### src/rtl/norm_sched.sv
// Round-robin, credit-based scheduler sharing one fixed-latency norm pipeline between requesters.
// Define NORM_SCHED_CHECK_EN to add a latency/ID consistency checker that also drives err.
module norm_sched #(
   parameter int unsigned NUM_REQ    = 4,
   parameter int unsigned TAG_W      = 16,
   parameter int unsigned FIFO_DEPTH = 8,
   parameter int unsigned NORM_LAT   = 43,
   localparam int unsigned IDX_W     = $clog2(NUM_REQ),
   localparam int unsigned ID_W      = IDX_W + TAG_W
) (
   input  logic                     clk,
   input  logic                     nrst,
   input  logic [NUM_REQ-1:0]       req_valid,
   output logic [NUM_REQ-1:0]       req_ready,
   input  logic [NUM_REQ*32-1:0]    req_dot_sum,
   input  logic [NUM_REQ*TAG_W-1:0] req_tag,
   output logic                     n_valid_in,
   output logic [31:0]              n_dot_sum,
   output logic [ID_W-1:0]          n_vec_id,
   input  logic                     n_valid_out,
   input  logic [31:0]              n_inv_sqrt,
   input  logic [ID_W-1:0]          n_id,
   output logic                     res_valid,
   input  logic                     res_ready,
   output logic [31:0]              res_data,
   output logic [IDX_W-1:0]         res_idx,
   output logic [TAG_W-1:0]         res_tag,
   input  logic                     drain,
   output logic                     drain_done,
   output logic                     busy,
   output logic                     err
);

   localparam int unsigned PTR_W = $clog2(FIFO_DEPTH);
   localparam int unsigned CNT_W = PTR_W + 1;
   localparam int unsigned ENT_W = 32 + ID_W;

   typedef enum logic [1:0] {StIdle, StRun, StDrain} state_e;

   state_e             state_q, state_d;
   logic [CNT_W-1:0]   reserved_q, reserved_d;
   logic [IDX_W-1:0]   last_q, last_d;
   logic               n_valid_in_q, n_valid_in_d;
   logic [31:0]        n_dot_sum_q, n_dot_sum_d;
   logic [ID_W-1:0]    n_vec_id_q, n_vec_id_d;
   logic [ENT_W-1:0]   mem_q [FIFO_DEPTH];
   logic [ENT_W-1:0]   mem_d [FIFO_DEPTH];
   logic [PTR_W-1:0]   wr_ptr_q, wr_ptr_d, rd_ptr_q, rd_ptr_d;
   logic [CNT_W-1:0]   count_q, count_d;
   logic               drain_seen_q, drain_seen_d;
   logic               drain_done_q, drain_done_d;
   logic               err_q, err_d;
`ifdef NORM_SCHED_CHECK_EN
   logic [NORM_LAT-1:0] vpipe_q, vpipe_d;
`endif

   logic [NUM_REQ-1:0] cand, grant;
   logic [IDX_W-1:0]   win_idx, pos;
   logic               xfer, pop, full, wr;

   // Round-robin search starting just after the last winner.
   always_comb begin
      cand = '0;
      if (reserved_q < CNT_W'(FIFO_DEPTH) && !drain && state_q != StDrain) cand = req_valid;
      grant   = '0;
      win_idx = '0;
      pos     = '0;
      for (int unsigned k = 0; k < NUM_REQ; k++) begin
         pos = IDX_W'((32'(last_q) + 32'd1 + k) % NUM_REQ);
         if (grant == '0 && cand[pos]) begin
            grant[pos] = 1'b1;
            win_idx    = pos;
         end
      end
   end

   assign xfer = |grant;
   assign pop  = (count_q != '0) && res_ready;
   assign full = count_q == CNT_W'(FIFO_DEPTH);
   assign wr   = n_valid_out && !full;

   always_comb begin
      reserved_d   = reserved_q + CNT_W'(xfer) - CNT_W'(pop);
      last_d       = xfer ? win_idx : last_q;
      n_valid_in_d = xfer;
      n_dot_sum_d  = xfer ? req_dot_sum[32*32'(win_idx) +: 32] : n_dot_sum_q;
      n_vec_id_d   = xfer ? {win_idx, req_tag[TAG_W*32'(win_idx) +: TAG_W]} : n_vec_id_q;

      mem_d = mem_q;
      if (wr) mem_d[wr_ptr_q] = {n_inv_sqrt, n_id};
      wr_ptr_d = wr_ptr_q + PTR_W'(wr);
      rd_ptr_d = rd_ptr_q + PTR_W'(pop);
      count_d  = count_q + CNT_W'(wr) - CNT_W'(pop);

      // Overflow is only reachable if norm produces results nobody reserved.
      err_d = err_q | (n_valid_out && full);
`ifdef NORM_SCHED_CHECK_EN
      vpipe_d = {vpipe_q[NORM_LAT-2:0], n_valid_in_q};
      if (vpipe_q[NORM_LAT-1] != n_valid_out) err_d = 1'b1;
      if (n_valid_out && (32'(n_id[ID_W-1 -: IDX_W]) >= NUM_REQ)) err_d = 1'b1;
`endif

      state_d      = state_q;
      drain_done_d = 1'b0;
      // A completed drain is not re-armed until drain drops.
      drain_seen_d = drain_seen_q && drain;
      unique case (state_q)
         StIdle: begin
            if (drain && !drain_seen_q) state_d = StDrain;
            else if (xfer)              state_d = StRun;
         end
         StRun: begin
            if (drain)                             state_d = StDrain;
            else if (reserved_q == '0 && !xfer)    state_d = StIdle;
         end
         StDrain: begin
            if (reserved_q == '0) begin
               state_d      = StIdle;
               drain_done_d = 1'b1;
               drain_seen_d = drain;
            end
         end
         default: state_d = StIdle;
      endcase
   end

   always_ff @(posedge clk or negedge nrst) begin
      if (!nrst) begin
         state_q      <= StIdle;
         reserved_q   <= '0;
         last_q       <= IDX_W'(NUM_REQ - 1);
         n_valid_in_q <= 1'b0;
         n_dot_sum_q  <= '0;
         n_vec_id_q   <= '0;
         for (int i = 0; i < FIFO_DEPTH; i++) mem_q[i] <= '0;
         wr_ptr_q     <= '0;
         rd_ptr_q     <= '0;
         count_q      <= '0;
         drain_seen_q <= 1'b0;
         drain_done_q <= 1'b0;
         err_q        <= 1'b0;
`ifdef NORM_SCHED_CHECK_EN
         vpipe_q      <= '0;
`endif
      end else begin
         state_q      <= state_d;
         reserved_q   <= reserved_d;
         last_q       <= last_d;
         n_valid_in_q <= n_valid_in_d;
         n_dot_sum_q  <= n_dot_sum_d;
         n_vec_id_q   <= n_vec_id_d;
         mem_q        <= mem_d;
         wr_ptr_q     <= wr_ptr_d;
         rd_ptr_q     <= rd_ptr_d;
         count_q      <= count_d;
         drain_seen_q <= drain_seen_d;
         drain_done_q <= drain_done_d;
         err_q        <= err_d;
`ifdef NORM_SCHED_CHECK_EN
         vpipe_q      <= vpipe_d;
`endif
      end
   end

   assign req_ready  = grant;
   assign n_valid_in = n_valid_in_q;
   assign n_dot_sum  = n_dot_sum_q;
   assign n_vec_id   = n_vec_id_q;
   assign res_valid  = count_q != '0;
   assign {res_data, res_idx, res_tag} = mem_q[rd_ptr_q];
   assign drain_done = drain_done_q;
   assign busy       = reserved_q != '0;
   assign err        = err_q;

endmodule
### config.mk
export PLATFORM = ihp-sg13g2
export DESIGN_NAME = norm_sched
export DESIGN_NICKNAME = d
export VERILOG_FILES = /design/src/rtl/norm_sched.sv
export SDC_FILE = /design/constraint.sdc
export NUM_CORES = 1
export LEC_CHECK = 0
export BUFFER_PORTS_ARGS = -buffer_cell sg13g2_buf_2
export CAP_MARGIN = 20
export CORE_ASPECT_RATIO = 1.4
export CORE_MARGIN = 30
export CORE_UTILIZATION = 62
export DETAILED_ROUTE_END_ITERATION = 10
export GPL_ROUTABILITY_DRIVEN = 0
export PLACE_DENSITY = 0.9
export SETUP_SLACK_MARGIN = 0.4
export SLEW_MARGIN = 25
export SYNTH_ARGS = -nofsm -noshare
export SYNTH_HDL_FRONTEND = slang
export SYNTH_SLANG_ARGS = --single-unit
### constraint.sdc
create_clock -name clk -period 3.87 [get_ports clk]
set_clock_uncertainty 0.2 [all_clocks]
set_input_delay 0.774 -clock clk [delete_from_list [all_inputs] [get_ports clk]]
set_output_delay 0.774 -clock clk [all_outputs]
set_load 0.01 [all_outputs]
## Word level (Yosys, flattened, before mapping)

Index checks and enable logic that the tools add are counted.

| word-level totals | value |
|---|---|
| word-level logic and storage cells | 127 |
| flip-flop bits (word level) | 472 |
| input bits | 251 |
| output and inout port bits | 109 |

| cells by class | value |
|---|---|
| reductions and logical operators | 29 |
| equality and inequality tests | 7 |
| magnitude comparators | 12 |
| mux-type cells | 41 |
| shifts and indexed selects | 2 |
| add/sub/neg operators | 10 |
| bitwise logic cells | 6 |

Operators with widths:

| cell | number |
|---|---|
| 400-bit bitwise mux | 1 |
| 50-bit binary-select mux with 3-bit select | 1 |
| 50-bit demux with 3-bit select | 1 |
| 50-bit 2-to-1 mux | 3 |
| 128-bit by 8-bit indexed part select with 32-bit output | 1 |
| 64-bit by 7-bit indexed part select with 16-bit output | 1 |
| 4-bit 2-to-1 mux | 5 |
| 2-bit 2-to-1 mux | 9 |
| 1-bit logical AND | 16 |
| 4-bit zero test | 4 |
| 2-bit by 3-bit < comparator with 1-bit output, second input constant | 4 |
| 1-bit 2-to-1 mux | 12 |
| 4-bit bitwise OR | 3 |
| 4-bit by 1-bit adder with 4-bit output | 2 |
| 1-bit binary-select mux with 2-bit select | 4 |
| 1-bit demux with 2-bit select | 4 |
| 2-bit by 1-bit >= comparator with 1-bit output, second input constant | 4 |
| 4-bit >= comparator, second input constant | 2 |
| 3-bit inverter with 4-bit output | 2 |
| 4-bit nonzero test | 2 |
| 4-bit by 1-bit subtractor with 4-bit output | 2 |
| 3-bit by 1-bit adder with 3-bit output | 2 |
| 3-bit != test, second input constant | 2 |
| 2-bit one-hot mux with 3 select lines | 1 |
| other kinds (13) | 19 |

## Logic depth before layout (Yosys ltp)

Gate-level depths: netlist of run 1.

| depth | value |
|---|---|
| depth in word-level cells | 22 |
| mapped depth | 10 |
| gate-level depth less buffers | 6 |

## Worst setup path after synthesis of run 1

Ideal clock, no wire load.

| timing | value |
|---|---|
| kind | in2out |
| start | input req_valid[0] |
| end | output req_ready[3] |
| path slack | 1669 ps |
| data arrival time | 1227 ps |
| buffers on the path | 1 |
| stages on the path | 5 |
| required time | 2896 ps |
| path through | buf_4 nor2_2 o21ai_1 o21ai_1 and3_1 |

| between the ends | value |
|---|---|
| longest elaborated chain between the ends | 13 |
| elaborated cells between the ends (all ways) | 22 |
| those cells by class | mux: 13; bitwise: 3; reduce/logical: 6 |

RTL lines:

| element | RTL line | source |
|---|---|---|
| start: declaration | 13 | `input logic [NUM_REQ-1:0] req_valid,` |
| 4-bit 2-to-1 mux (*) | 64 | `if (reserved_q < CNT_W'(FIFO_DEPTH) && !drain && state_q != StDrain) cand = req_valid;` |
| 1-bit binary-select mux with 2-bit select | 70 | `if (grant == '0 && cand[pos]) begin` |
| 1-bit 2-to-1 mux (not written as such) | 70 |  |
| 4-bit 2-to-1 mux | 70 |  |
| 4-bit zero test | 70 |  |
| 1-bit logical AND | 70 |  |
| 4-bit 2-to-1 mux | 70 |  |
| 4-bit zero test | 70 |  |
| 1-bit logical AND | 70 |  |
| 4-bit 2-to-1 mux | 70 |  |
| 4-bit zero test | 70 |  |
| 1-bit logical AND | 70 |  |
| 4-bit 2-to-1 mux (*) | 70 |  |
| end: declaration | 14 | `output logic [NUM_REQ-1:0] req_ready,` |

Every way passes the cells marked *; elsewhere a longest branch is shown, timed or not. The select of a mux whose other input is x is not followed.

## Final worst setup path of run 1

| timing | value |
|---|---|
| start | register rd_ptr_q[2] |
| end | output res_data[14] |

| between the ends | value |
|---|---|
| longest elaborated chain between the ends | 4 |

RTL lines:

| element | RTL line | source |
|---|---|---|
| start: declaration | 48 | `logic [PTR_W-1:0] wr_ptr_q, wr_ptr_d, rd_ptr_q, rd_ptr_d;` |
| start signal: assignment | 154 | `rd_ptr_q <= rd_ptr_d;` |
| 3-bit inverter with 4-bit output (not written as such) | 170 | `assign {res_data, res_idx, res_tag} = mem_q[rd_ptr_q];` |
| 50-bit binary-select mux with 3-bit select | 170 |  |
| 50-bit 2-to-1 mux (not written as such) (2 in a row) | 170 |  |
| end: declaration | 25 | `output logic [31:0] res_data,` |

No other way between the ends. The select of a mux whose other input is x is not followed.

==> metrics.yaml, run 1 <==
synth.largest_area_cell: "dfrbpq_1"
cts_hold_buf: 0
avgSynthCellArea_um2: 27.2
io_pins: 360
clock_latency_ps: 310
dp.cells: 1965
diodes: 0
status: "complete, but fails checks"
drv_fanout: 1
wl_per_cell_um: 44.2
chipWidth_um: 281
violations: "max-fanout violations"
p_int_mw: 16.9
hold_viol: 0
final_area_um2: 47900
grt.busiest_layer: "Metal2"
arrival_ps: 1910
cts_buffer_depth: 3
path_max_fanout: 8
p_clk_frac: 0.204
seq_area_frac_synth: 0.544
peakVddDrop_mv: 7.03
antenna_found_initial: 0
hold_ws_ps: 80.6
yosys.area.top_type_share: 0.544
wl_metal3_mm: 42.8
drive_above_1_share: 0.237
cts_resized: 0
end_kind: "output pin"
place_area_um2: 44300
core_um2: 67600
slowest_stage: "buf_1"
fmax_ghz: 0.347
use_metal3: 0.183
io_buffers: 359
period_needed_ps: 2880
vias_per_cell: 7.31
grt_max_degree: 17
drc: 0
syn_inst: 1559
ys_ff_latch: 472
grt_pass1_vias: 16100
syn_area_um2: 42500
cts_root_buf: "buf_16"
synthFlopType: "dfrbpq_1"
maxCapViolations: 0
slowest_delay_ps: 420
placementRows: 81
yosysUniqueCellTypes: 35
fin_crit_sh: 0.745
cts_setup_buffers: 0
cts_max_level: 4
cts_tree: "done"
ys_warn_count: 1
ys_top_cells_by_area: "dfrbpq_1, mux2_1, mux4_1"
synthToLayoutAreaGrowth_pct: 12.9
power_switching_mw: 5.17
crit_type: "reg -> out"
cp_common_cell: "buf_1"
slew_viol_final: 0
cts_sinks: 472
firstDrtPassIters: 4
pwr-share-seq: 0.494
start_util: 0.628
via_count: 15000
grt_overflow_total: 0
metal4_usage: 0.00221
drtAntennaViolNets: 0
clkSlewWorstSetupHoldPaths_ps: 20
grt_pass1_wl_mm: 132
setup_viol: 0
dieArea_um2: 104000
worstPathCellList: "buf_1 > buf_1 > mux4_1 > mux2_1 > buf_2"
syn_nets: 1810
wirelength_mm: 90.4
worst_ep_required_time_ps: 2900
wl_metal2_mm: 45.1
final_cell_count_no_fill: 2046
fin_nets: 2294
wl_metal4_mm: 2.53
fill_cells: 2469
hold_path.class: "reg -> reg"
p_per_area_nw_per_um2: 460
setup_tns_ps: 0
dpl.hpwl_mm: 67.2
numCtsBuffers: 76
taps: 0
grt_usage: 0.111
gr-usage-metal2: 0.265
max-slew-margin-rel: 0.821
p_leak_nw: 1690
utilization: 0.709
p_comb_frac: 0.301
die_h_um: 370
start_kind: "register"
p_sw_frac: 0.234
drtIter0Drc: 884
rsz0062_at_grt: "no"
tightest_slew_ps: 449
-- cell usage in the layout, fill, tap and decap left out, drive strengths merged --
cell and n:
or2 1, nand2b 9, and2 4, a21oi 12, o21ai 11, dfrbpq 472
nor3 9, nand3b 3, xnor2 12, and4 2, nor2b 6, and3 3
a21o 2, nand2 107, nor2 14, mux4 100, nand4 1, or4 2
xor2 3, buf 663, nand3 8, inv 7, mux2 546, a22oi 49
-- routing by layer --
metal,part of all wire,vias to the layer above
Metal1,-,7130
Metal2,0.50,7427
Metal3,0.47,398
Metal4,0.028,0
Metal5,0,-
-- worst paths after layout --
kind                                         from  cells after the start  slack (ps)                     end
max                         rd_ptr_q[2]$_DFF_PN0_                      5         990            res_data[14]
min                        state_q[1]$_DFFE_PN0P_                      1          80  state_q[0]$_DFFE_PN0P_
max reg2reg                  count_q[1]$_DFF_PN0_                      7        1700  mem_q[287]$_DFFE_PN0P_
min reg2reg                state_q[1]$_DFFE_PN0P_                      1          80  state_q[0]$_DFFE_PN0P_
max in group asynchronous                    nrst                      5        1860  mem_q[222]$_DFFE_PN0P_
min in group asynchronous                    nrst                      1         560  mem_q[302]$_DFFE_PN0P_
-- critical path, delay by kind of cell, from the launching register on --
kind,cells,cell delay (ps)
multiplexers,2,500
flip-flops,1,240
buffers and inverters,3,860
-- cell families after synthesis --
logic type	after synthesis	synth area share
simple gates	169	0.0350
compound gates	74	0.0182
mux	646	0.323
xor+xnor	15	0.00513
buf+inv	183	0.0742
flops	472	0.544
-- sequential cells by signal, summed over array words and instances (netlist names) --
| signal | cells |
|---|---|
| drain_seen_q | 1 |
| n_vec_id | 18 |
| state_q | 2 |
| wr_ptr_q | 3 |
| mem_q | 400 |
| rd_ptr_q | 3 |
| last_q | 2 |
| n_dot_sum | 32 |
| err | 1 |
| n_valid_in | 1 |
| drain_done | 1 |
| count_q | 4 |
| reserved_q | 4 |
-- metrics by stage --
stage / setup slack (ps) / power, mW
after global placement: 1220 / 17.1
after global routing: 827 / 22.8
after detailed placement: 1170 / 17.4
final: 987 / 22.1
after floorplan: 1670 / 15.7
after CTS: 927 / 22.1
-- synthesized netlist by cell type (2+ instances only) --
master    count
xnor2_1      12
nor3_2        4
nor3_1        5
and4_1        2
buf_16       24
buf_4        19
nor2_1        9
and2_1        2
nand3_1       8
and3_1        2
nor2_2        5
a21oi_1      11
nand2b_1      8
nand2_2      20
buf_2        17
or4_1         2
and2_2        2
a21o_1        2
nand3b_1      3
a22oi_1      49
xor2_1        3
buf_8        46
nor2b_1       6
dfrbpq_1    472
o21ai_1      11
mux4_1      100
mux2_1      546
buf_1        70
nand2_1      87
inv_1         7
-- power by group through the flow --
| stage | clock (mW) | combinational, mW | sequential [mW] |
|---|---|---|---|
| CTS | 4.50 | 6.68 | 10.9 |
| finish | 4.50 | 6.65 | 10.9 |
| global route | 4.68 | 7.08 | 11.1 |
| floorplan | 0 | 5.18 | 10.5 |
| global placement | 0 | 6.37 | 10.8 |
| detailed placement | 0 | 6.55 | 10.9 |
-- layout make-up --
cell class	instances	area [um^2]	area share
multi-input combinational	904	16200	0.338
clock buffer	81	3670	0.0767
sequential	472	23100	0.482
timing repair buffer	582	4900	0.102
inverter	7	38.1	0.000795
No activity file was read; power rests on OpenSTA's default activity.
==> run 2: changes to the inputs <==
--- a/config.mk
+++ b/config.mk
@@ -9,10 +9,10 @@
 export CAP_MARGIN = 20
 export CORE_ASPECT_RATIO = 1.4
 export CORE_MARGIN = 30
-export CORE_UTILIZATION = 62
+export CORE_UTILIZATION = 58
 export DETAILED_ROUTE_END_ITERATION = 10
 export GPL_ROUTABILITY_DRIVEN = 0
-export PLACE_DENSITY = 0.9
+export PLACE_DENSITY = 0.85
 export SETUP_SLACK_MARGIN = 0.4
 export SLEW_MARGIN = 25
 export SYNTH_ARGS = -nofsm -noshare
==> constraint.sdc (replaced) <==
create_clock -name clk -period 2.7 [get_ports clk]
set_clock_uncertainty 0.2 [all_clocks]
set_input_delay 0.54 -clock clk [delete_from_list [all_inputs] [get_ports clk]]
set_output_delay 0.54 -clock clk [all_outputs]
set_load 0.01 [all_outputs]
==> run 2 against run 1 <==
  * The run still ends with max-fanout violations unresolved
  * Via count shrank 2.2%
  * Register-to-register slack lost 950 ps
  * Worst hold slack gained 3.2 ps
  * Cell area grew 1.2%
  * Non-clock buffer count grew 39
  * Critical path depth grew 1
  * Sequential cell count is the same
  * Critical endpoint is now res_tag[3]
==> metrics.yaml, run 2 (synthesis results as in run 1) <==
arrival_ps: 1440  # -470 ps
start_kind: "register"
fill_cells: 2965  # +20%
clock_latency_ps: 310  # about the same
cts_tree: "done"
drive_above_1_share: 0.265  # +0.0277
cts_sinks: 472  # unchanged
setup_viol: 0  # unchanged
grt_pass1_wl_mm: 129  # -1.9%
fin_crit_sh: 0.807
final_cell_mix: "mux2_1, dfrbpq_1, buf_2"
cp_common_cell: "buf_2"
grt_overflow_total: 0  # unchanged
period_needed_ps: 2180
end_kind: "output pin"
antenna_found_initial: 0  # unchanged
start_util: 0.587  # -0.0416
crit_type: "reg -> out"
place_area_um2: 44800  # +1.2%
place_ws_ps: 422  # -749 ps
numCtsBuffers: 76  # unchanged
placementRows: 84  # +3.7%
fmax_ghz: 0.459
io_pins: 360  # unchanged
grt_pass1_vias: 16300  # +1.4%
wirelength_mm: 87.9  # -2.7%
wl_metal4_mm: 1.45  # -43%
core_um2: 72400  # +7.1%
hold_ws_ps: 83.9  # +3.24 ps
drv_fanout: 1  # unchanged
chipWidth_um: 289  # +2.7%
die_h_um: 380  # +2.8%
vias_per_cell: 7.01  # -4.1%
grt_max_degree: 17  # unchanged
max-slew-margin-rel: 0.821  # about the same
drtIter0Drc: 753  # -15%
largest-register: "mem_q"
wl_per_cell_um: 42.2  # -4.5%
slowest_delay_ps: 260  # -160 ps
fin_nets: 2333  # +1.7%
p_leak_nw: 1940  # +15%
maxCapViolations: 0  # unchanged
crit_buf_inv: 4  # +1
final_area_um2: 48500  # +1.2%
peakVddDrop_mv: 9.26  # +32%
cts_max_level: 4  # unchanged
drtAntennaViolNets: 0  # unchanged
worst_ep_required_time_ps: 1960  # -940 ps
slowest_stage: "mux4_1"
tightest_slew_ps: 449  # +0.501 ps
dieArea_um2: 110000  # +5.6%
io_buffers: 359  # unchanged
fin_ws_ps: 522  # -465 ps
regArea_um2: 23100  # about the same
cts_root_buf: "buf_16"
slew_viol_final: 0  # unchanged
status: "complete, but fails checks"
taps: 0  # unchanged
violations: "max-fanout violations"
largest_reg_flops: 400  # unchanged
p_per_area_nw_per_um2: 650  # +41%
firstDrtPassIters: 5  # +1
dpl.hpwl_mm: 67.3  # about the same
hold_viol: 0  # unchanged
hold_path.class: "reg -> reg"
multi_input_area_um2: 16200  # unchanged
diodes: 0  # unchanged
drc: 0  # unchanged
synthToLayoutAreaGrowth_pct: 14.2
setup_tns_ps: 0  # unchanged
cts_buffer_depth: 3  # unchanged
utilization: 0.670  # -0.0388
path_max_fanout: 8  # unchanged
path_delay_family: "buffers and inverters"
via_count: 14600  # -2.2%
rsz0062_at_grt: "yes"
layout_commonest_cell: "mux2_1"
grt_usage: 0.102  # -0.00825
wl_metal2_mm: 44.0  # -2.4%
wl_metal3_mm: 42.4  # -0.82%
worstPathCellList: "buf_8 > buf_4 > buf_2 > mux4_1 > mux2_1 > buf_2"
clkSlewWorstSetupHoldPaths_ps: 20  # about the same
## run 2: changes by cell type in the layout (fill, tap and decap cells not counted)
cell,delta
buf_1,-26
dfrbpq_2,+2
buf_4,+12
buf_8,+8
dfrbpq_1,-2
buf_2,+45
## run 2: layout make-up
| type | instances | share of cell area |
|---|---|---|
| clock buffers | 81 | 0.0757 |
| inverters | 7 | 0.000785 |
| multi-input cells | 904 | 0.334 |
| flip-flops and latches | 472 | 0.477 |
| repair buffers | 621 | 0.113 |
## run 2: what timing repair did
| item | 4_1_cts | 5_1_grt |
|---|---|---|
| gates resized for setup | 12 | 7 |
| hold buffers | 0 | 0 |
| setup endpoints to repair | 45 | 35 |
| gates cloned | 0 | 0 |
| setup buffers | 2 | 0 |
## run 2: report_power, final
group / switching (mW) / internal, mW / total [mW]
Clock: 2.08 / 4.35 / 6.44
Sequential: 1.32 / 14.2 / 15.5
Combinational: 3.77 / 5.77 / 9.54
## run 2: metrics by stage
stage          total power, mW  instances
6_report                  31.5       2085
5_1_grt                   32.7       2085
2_1_floorplan             22.5       1559
3_3_place_gp              24.7       2002
4_1_cts                   31.6       2085
3_5_place_dp              25.1       2002
## run 2: final timing paths
kind	start	to	slack (ps)	depth (start not counted)
worst max-delay path	rd_ptr_q[2]$_DFF_PN0_	res_tag[3]	520	6
worst min-delay path	state_q[1]$_DFFE_PN0P_	state_q[0]$_DFFE_PN0P_	80	1
worst max register to register	count_q[1]$_DFF_PN0_	mem_q[71]$_DFFE_PN0P_	750	7
worst min register to register	state_q[1]$_DFFE_PN0P_	state_q[0]$_DFFE_PN0P_	80	1
max in group asynchronous	nrst	mem_q[46]$_DFFE_PN0P_	1190	4
min in group asynchronous	nrst	mem_q[61]$_DFFE_PN0P_	320	1
## run 2: worst reg2reg max path: stages (launching register included)
cell      delay, ps
dfrbpq_1        260
nor3_2           90
a21oi_2         180
and2_2          180
nand3b_1        390
buf_4           230
buf_2           160
mux2_1          160
## run 2: per-layer routing
metal   GRT usage  share of wire
Metal5          0        0.00078
Metal3      0.175           0.48
Metal2      0.240           0.50
Metal4   0.000819          0.016
==> run 3: changes to the inputs <==
==> constraint.sdc (replaced) <==
create_clock -name clk -period 2.11 [get_ports clk]
set_clock_uncertainty 0.2 [all_clocks]
set_input_delay 0.422 -clock clk [delete_from_list [all_inputs] [get_ports clk]]
set_output_delay 0.422 -clock clk [all_outputs]
set_load 0.01 [all_outputs]
==> run 3 against run 2 <==
  * The flow still finishes with violations (max-fanout violations)
  * Power rose by 33%
  * Cell area rose by 3.0%
  * Clock-buffer cell count did not move
  * Non-clock buffer count rose by 31
  * Critical path depth did not move
  * First-iteration DRC count rose by 8.8%
  * Combinational power rose by 44%
  * Via count rose by 3.1%
  * Register-to-register slack got worse by 350 ps
  * Sequential cell count did not move
  * Largest cell class unchanged
  * Highest routed layer unchanged
==> metrics.yaml, run 3 (synthesis results as in run 1) <==
arrival_ps: 1390  # -50 ps
grt_usage: 0.107  # +0.00451
power.total_mw: 42.0  # +33%
rsz0062_at_grt: "yes"
wl_metal4_mm: 2.40  # +66%
dpl.hpwl_mm: 68.0  # +0.98%
cts_root_buf: "buf_16"
p_comb_frac: 0.326  # +0.023
chipWidth_um: 289  # unchanged
layout_commonest_cell: "mux2_1"
final_cell_mix: "mux2_1, dfrbpq_1, buf_2"
r2r_setup_slack_ps: 400  # -350 ps
largest_reg_flops: 400  # unchanged
worst_ep_required_time_ps: 1490  # -470 ps
core_um2: 72400  # unchanged
place_area_um2: 44900  # +0.35%
vias_per_cell: 7.13  # +1.6%
wl_metal2_mm: 47.7  # +8.6%
hold_viol: 0  # unchanged
p_per_area_nw_per_um2: 840  # +29%
diodes: 0  # unchanged
die_h_um: 380  # unchanged
drv_fanout: 1  # unchanged
period_needed_ps: 2010
fmax_ghz: 0.498
fin_nets: 2364  # +1.3%
path_max_fanout: 6  # -2
maxCapViolations: 0  # unchanged
numCtsBuffers: 76  # unchanged
start_kind: "register"
clkSlewWorstSetupHoldPaths_ps: 20  # about the same
violations: "max-fanout violations"
p_leak_nw: 1910  # -1.4%
start_util: 0.587  # unchanged
setup_tns_ps: 0  # unchanged
utilization: 0.690  # +0.0203
drive_above_1_share: 0.298  # +0.0330
firstDrtPassIters: 5  # unchanged
peakVddDrop_mv: 11.2  # +20%
cts_buffer_depth: 3  # unchanged
grt_pass1_wl_mm: 133  # +3.4%
max-slew-margin-rel: 0.872  # +0.0509
via_count: 15100  # +3.1%
status: "complete, but fails checks"
wl_metal3_mm: 43.1  # +1.6%
tightest_slew_ps: 322  # -128 ps
p_clk_frac: 0.198  # -0.006
antenna_found_initial: 0  # unchanged
slew_viol_final: 0  # unchanged
largest-register: "mem_q"
grt_max_degree: 17  # unchanged
drc: 0  # unchanged
drtAntennaViolNets: 0  # unchanged
cts_tree: "done"
wirelength_mm: 93.3  # +6.1%
cts_sinks: 472  # unchanged
crit_type: "reg -> out"
power_switching_mw: 9.80  # +37%
final_area_um2: 50000  # +3.0%
pwr-share-seq: 0.476  # -0.017
wl_per_cell_um: 44.1  # +4.5%
setup_viol: 0  # unchanged
io_buffers: 359  # unchanged
placementRows: 84  # unchanged
dieArea_um2: 110000  # unchanged
cts_max_level: 4  # unchanged
p_sw_frac: 0.233  # +0.00580
io_pins: 360  # unchanged
hold_path.class: "reg -> reg"
clock_latency_ps: 320  # about the same
drtIter0Drc: 819  # +8.8%
synthToLayoutAreaGrowth_pct: 17.7
taps: 0  # unchanged
end_kind: "output pin"
p_int_mw: 32.2  # +32%
fill_cells: 2744  # -7.5%
grt_pass1_vias: 16100  # -1.1%
fin_crit_sh: 0.952
grt_overflow_total: 0  # unchanged
[run 3: changes by cell type in the layout (fill, tap and decap cells not counted), moves of 4 or more]
| cell | change |
|---|---|
| buf_4 | +20 |
| buf_16 | +18 |
| buf_1 | -34 |
| dfrbpq_2 | +4 |
| dfrbpq_1 | -4 |
| buf_2 | +4 |
| buf_8 | +22 |
[run 3: worst paths after layout]
| path | to | from | cells after the start |
|---|---|---|---|
| min reg2reg | state_q[0]$_DFFE_PN0P_ | state_q[1]$_DFFE_PN0P_ | 1 |
| max | res_tag[11] | rd_ptr_q[2]$_DFF_PN0_ | 6 |
| min in group asynchronous | mem_q[148]$_DFFE_PN0P_ | nrst | 2 |
| max reg2reg | mem_q[272]$_DFFE_PN0P_ | count_q[2]$_DFF_PN0_ | 7 |
| max in group asynchronous | mem_q[341]$_DFFE_PN0P_ | nrst | 4 |
| min | state_q[0]$_DFFE_PN0P_ | state_q[1]$_DFFE_PN0P_ | 1 |
[run 3: area by class of cell]
| type | instances | area (um^2) | share of cell area |
|---|---|---|---|
| sequential | 472 | 23100 | 0.463 |
| multi-input combinational | 904 | 16200 | 0.325 |
| timing repair buffer | 652 | 6910 | 0.138 |
| clock buffer | 81 | 3670 | 0.0735 |
| inverter | 7 | 38.1 | 0.000762 |
[run 3: what timing repair did]
action / CTS / global route
setup buffers: 17 / 22
pin swaps: 1 / 11
gates resized for setup: 93 / 38
endpoints found under the hold margin: 0 / 1
hold buffers: 0 / 1
endpoints found under the setup margin: 143 / 207
[run 3: routing by layer]
metal,GRT usage,up-vias,share of wire
Metal1,-,7243,-
Metal2,0.260,7498,0.51
Metal3,0.174,333,0.46
Metal4,0.00222,3,0.026
Metal5,0,-,0.000043
[run 3: stage by stage]
stage	cells	hold slack [ps]	setup slack (ps)
2_1_floorplan	1559	52.8	480
3_3_place_gp	1995	61.8	175
3_5_place_dp	1995	76.1	125
4_1_cts	2093	62.5	130
5_1_grt	2116	35.1	32.4
6_report	2116	75.5	101
[run 3: power by group through the flow]
| stage | clock, mW | sequential [mW] | combinational [mW] |
|---|---|---|---|
| after CTS | 8.29 | 19.9 | 13.3 |
| after global placement | 0 | 19.7 | 12.0 |
| final | 8.30 | 20.0 | 13.7 |
| after floorplan | 0 | 19.3 | 9.49 |
| after detailed placement | 0 | 19.9 | 12.4 |
| after global routing | 8.63 | 20.3 | 14.5 |
[run 3: worst max-delay path, cell delays in order, from the launching register on]
cell	delay (ps)
dfrbpq_2	230
buf_16	100
buf_2	100
buf_16	80
mux4_1	270
mux2_1	180
buf_2	110
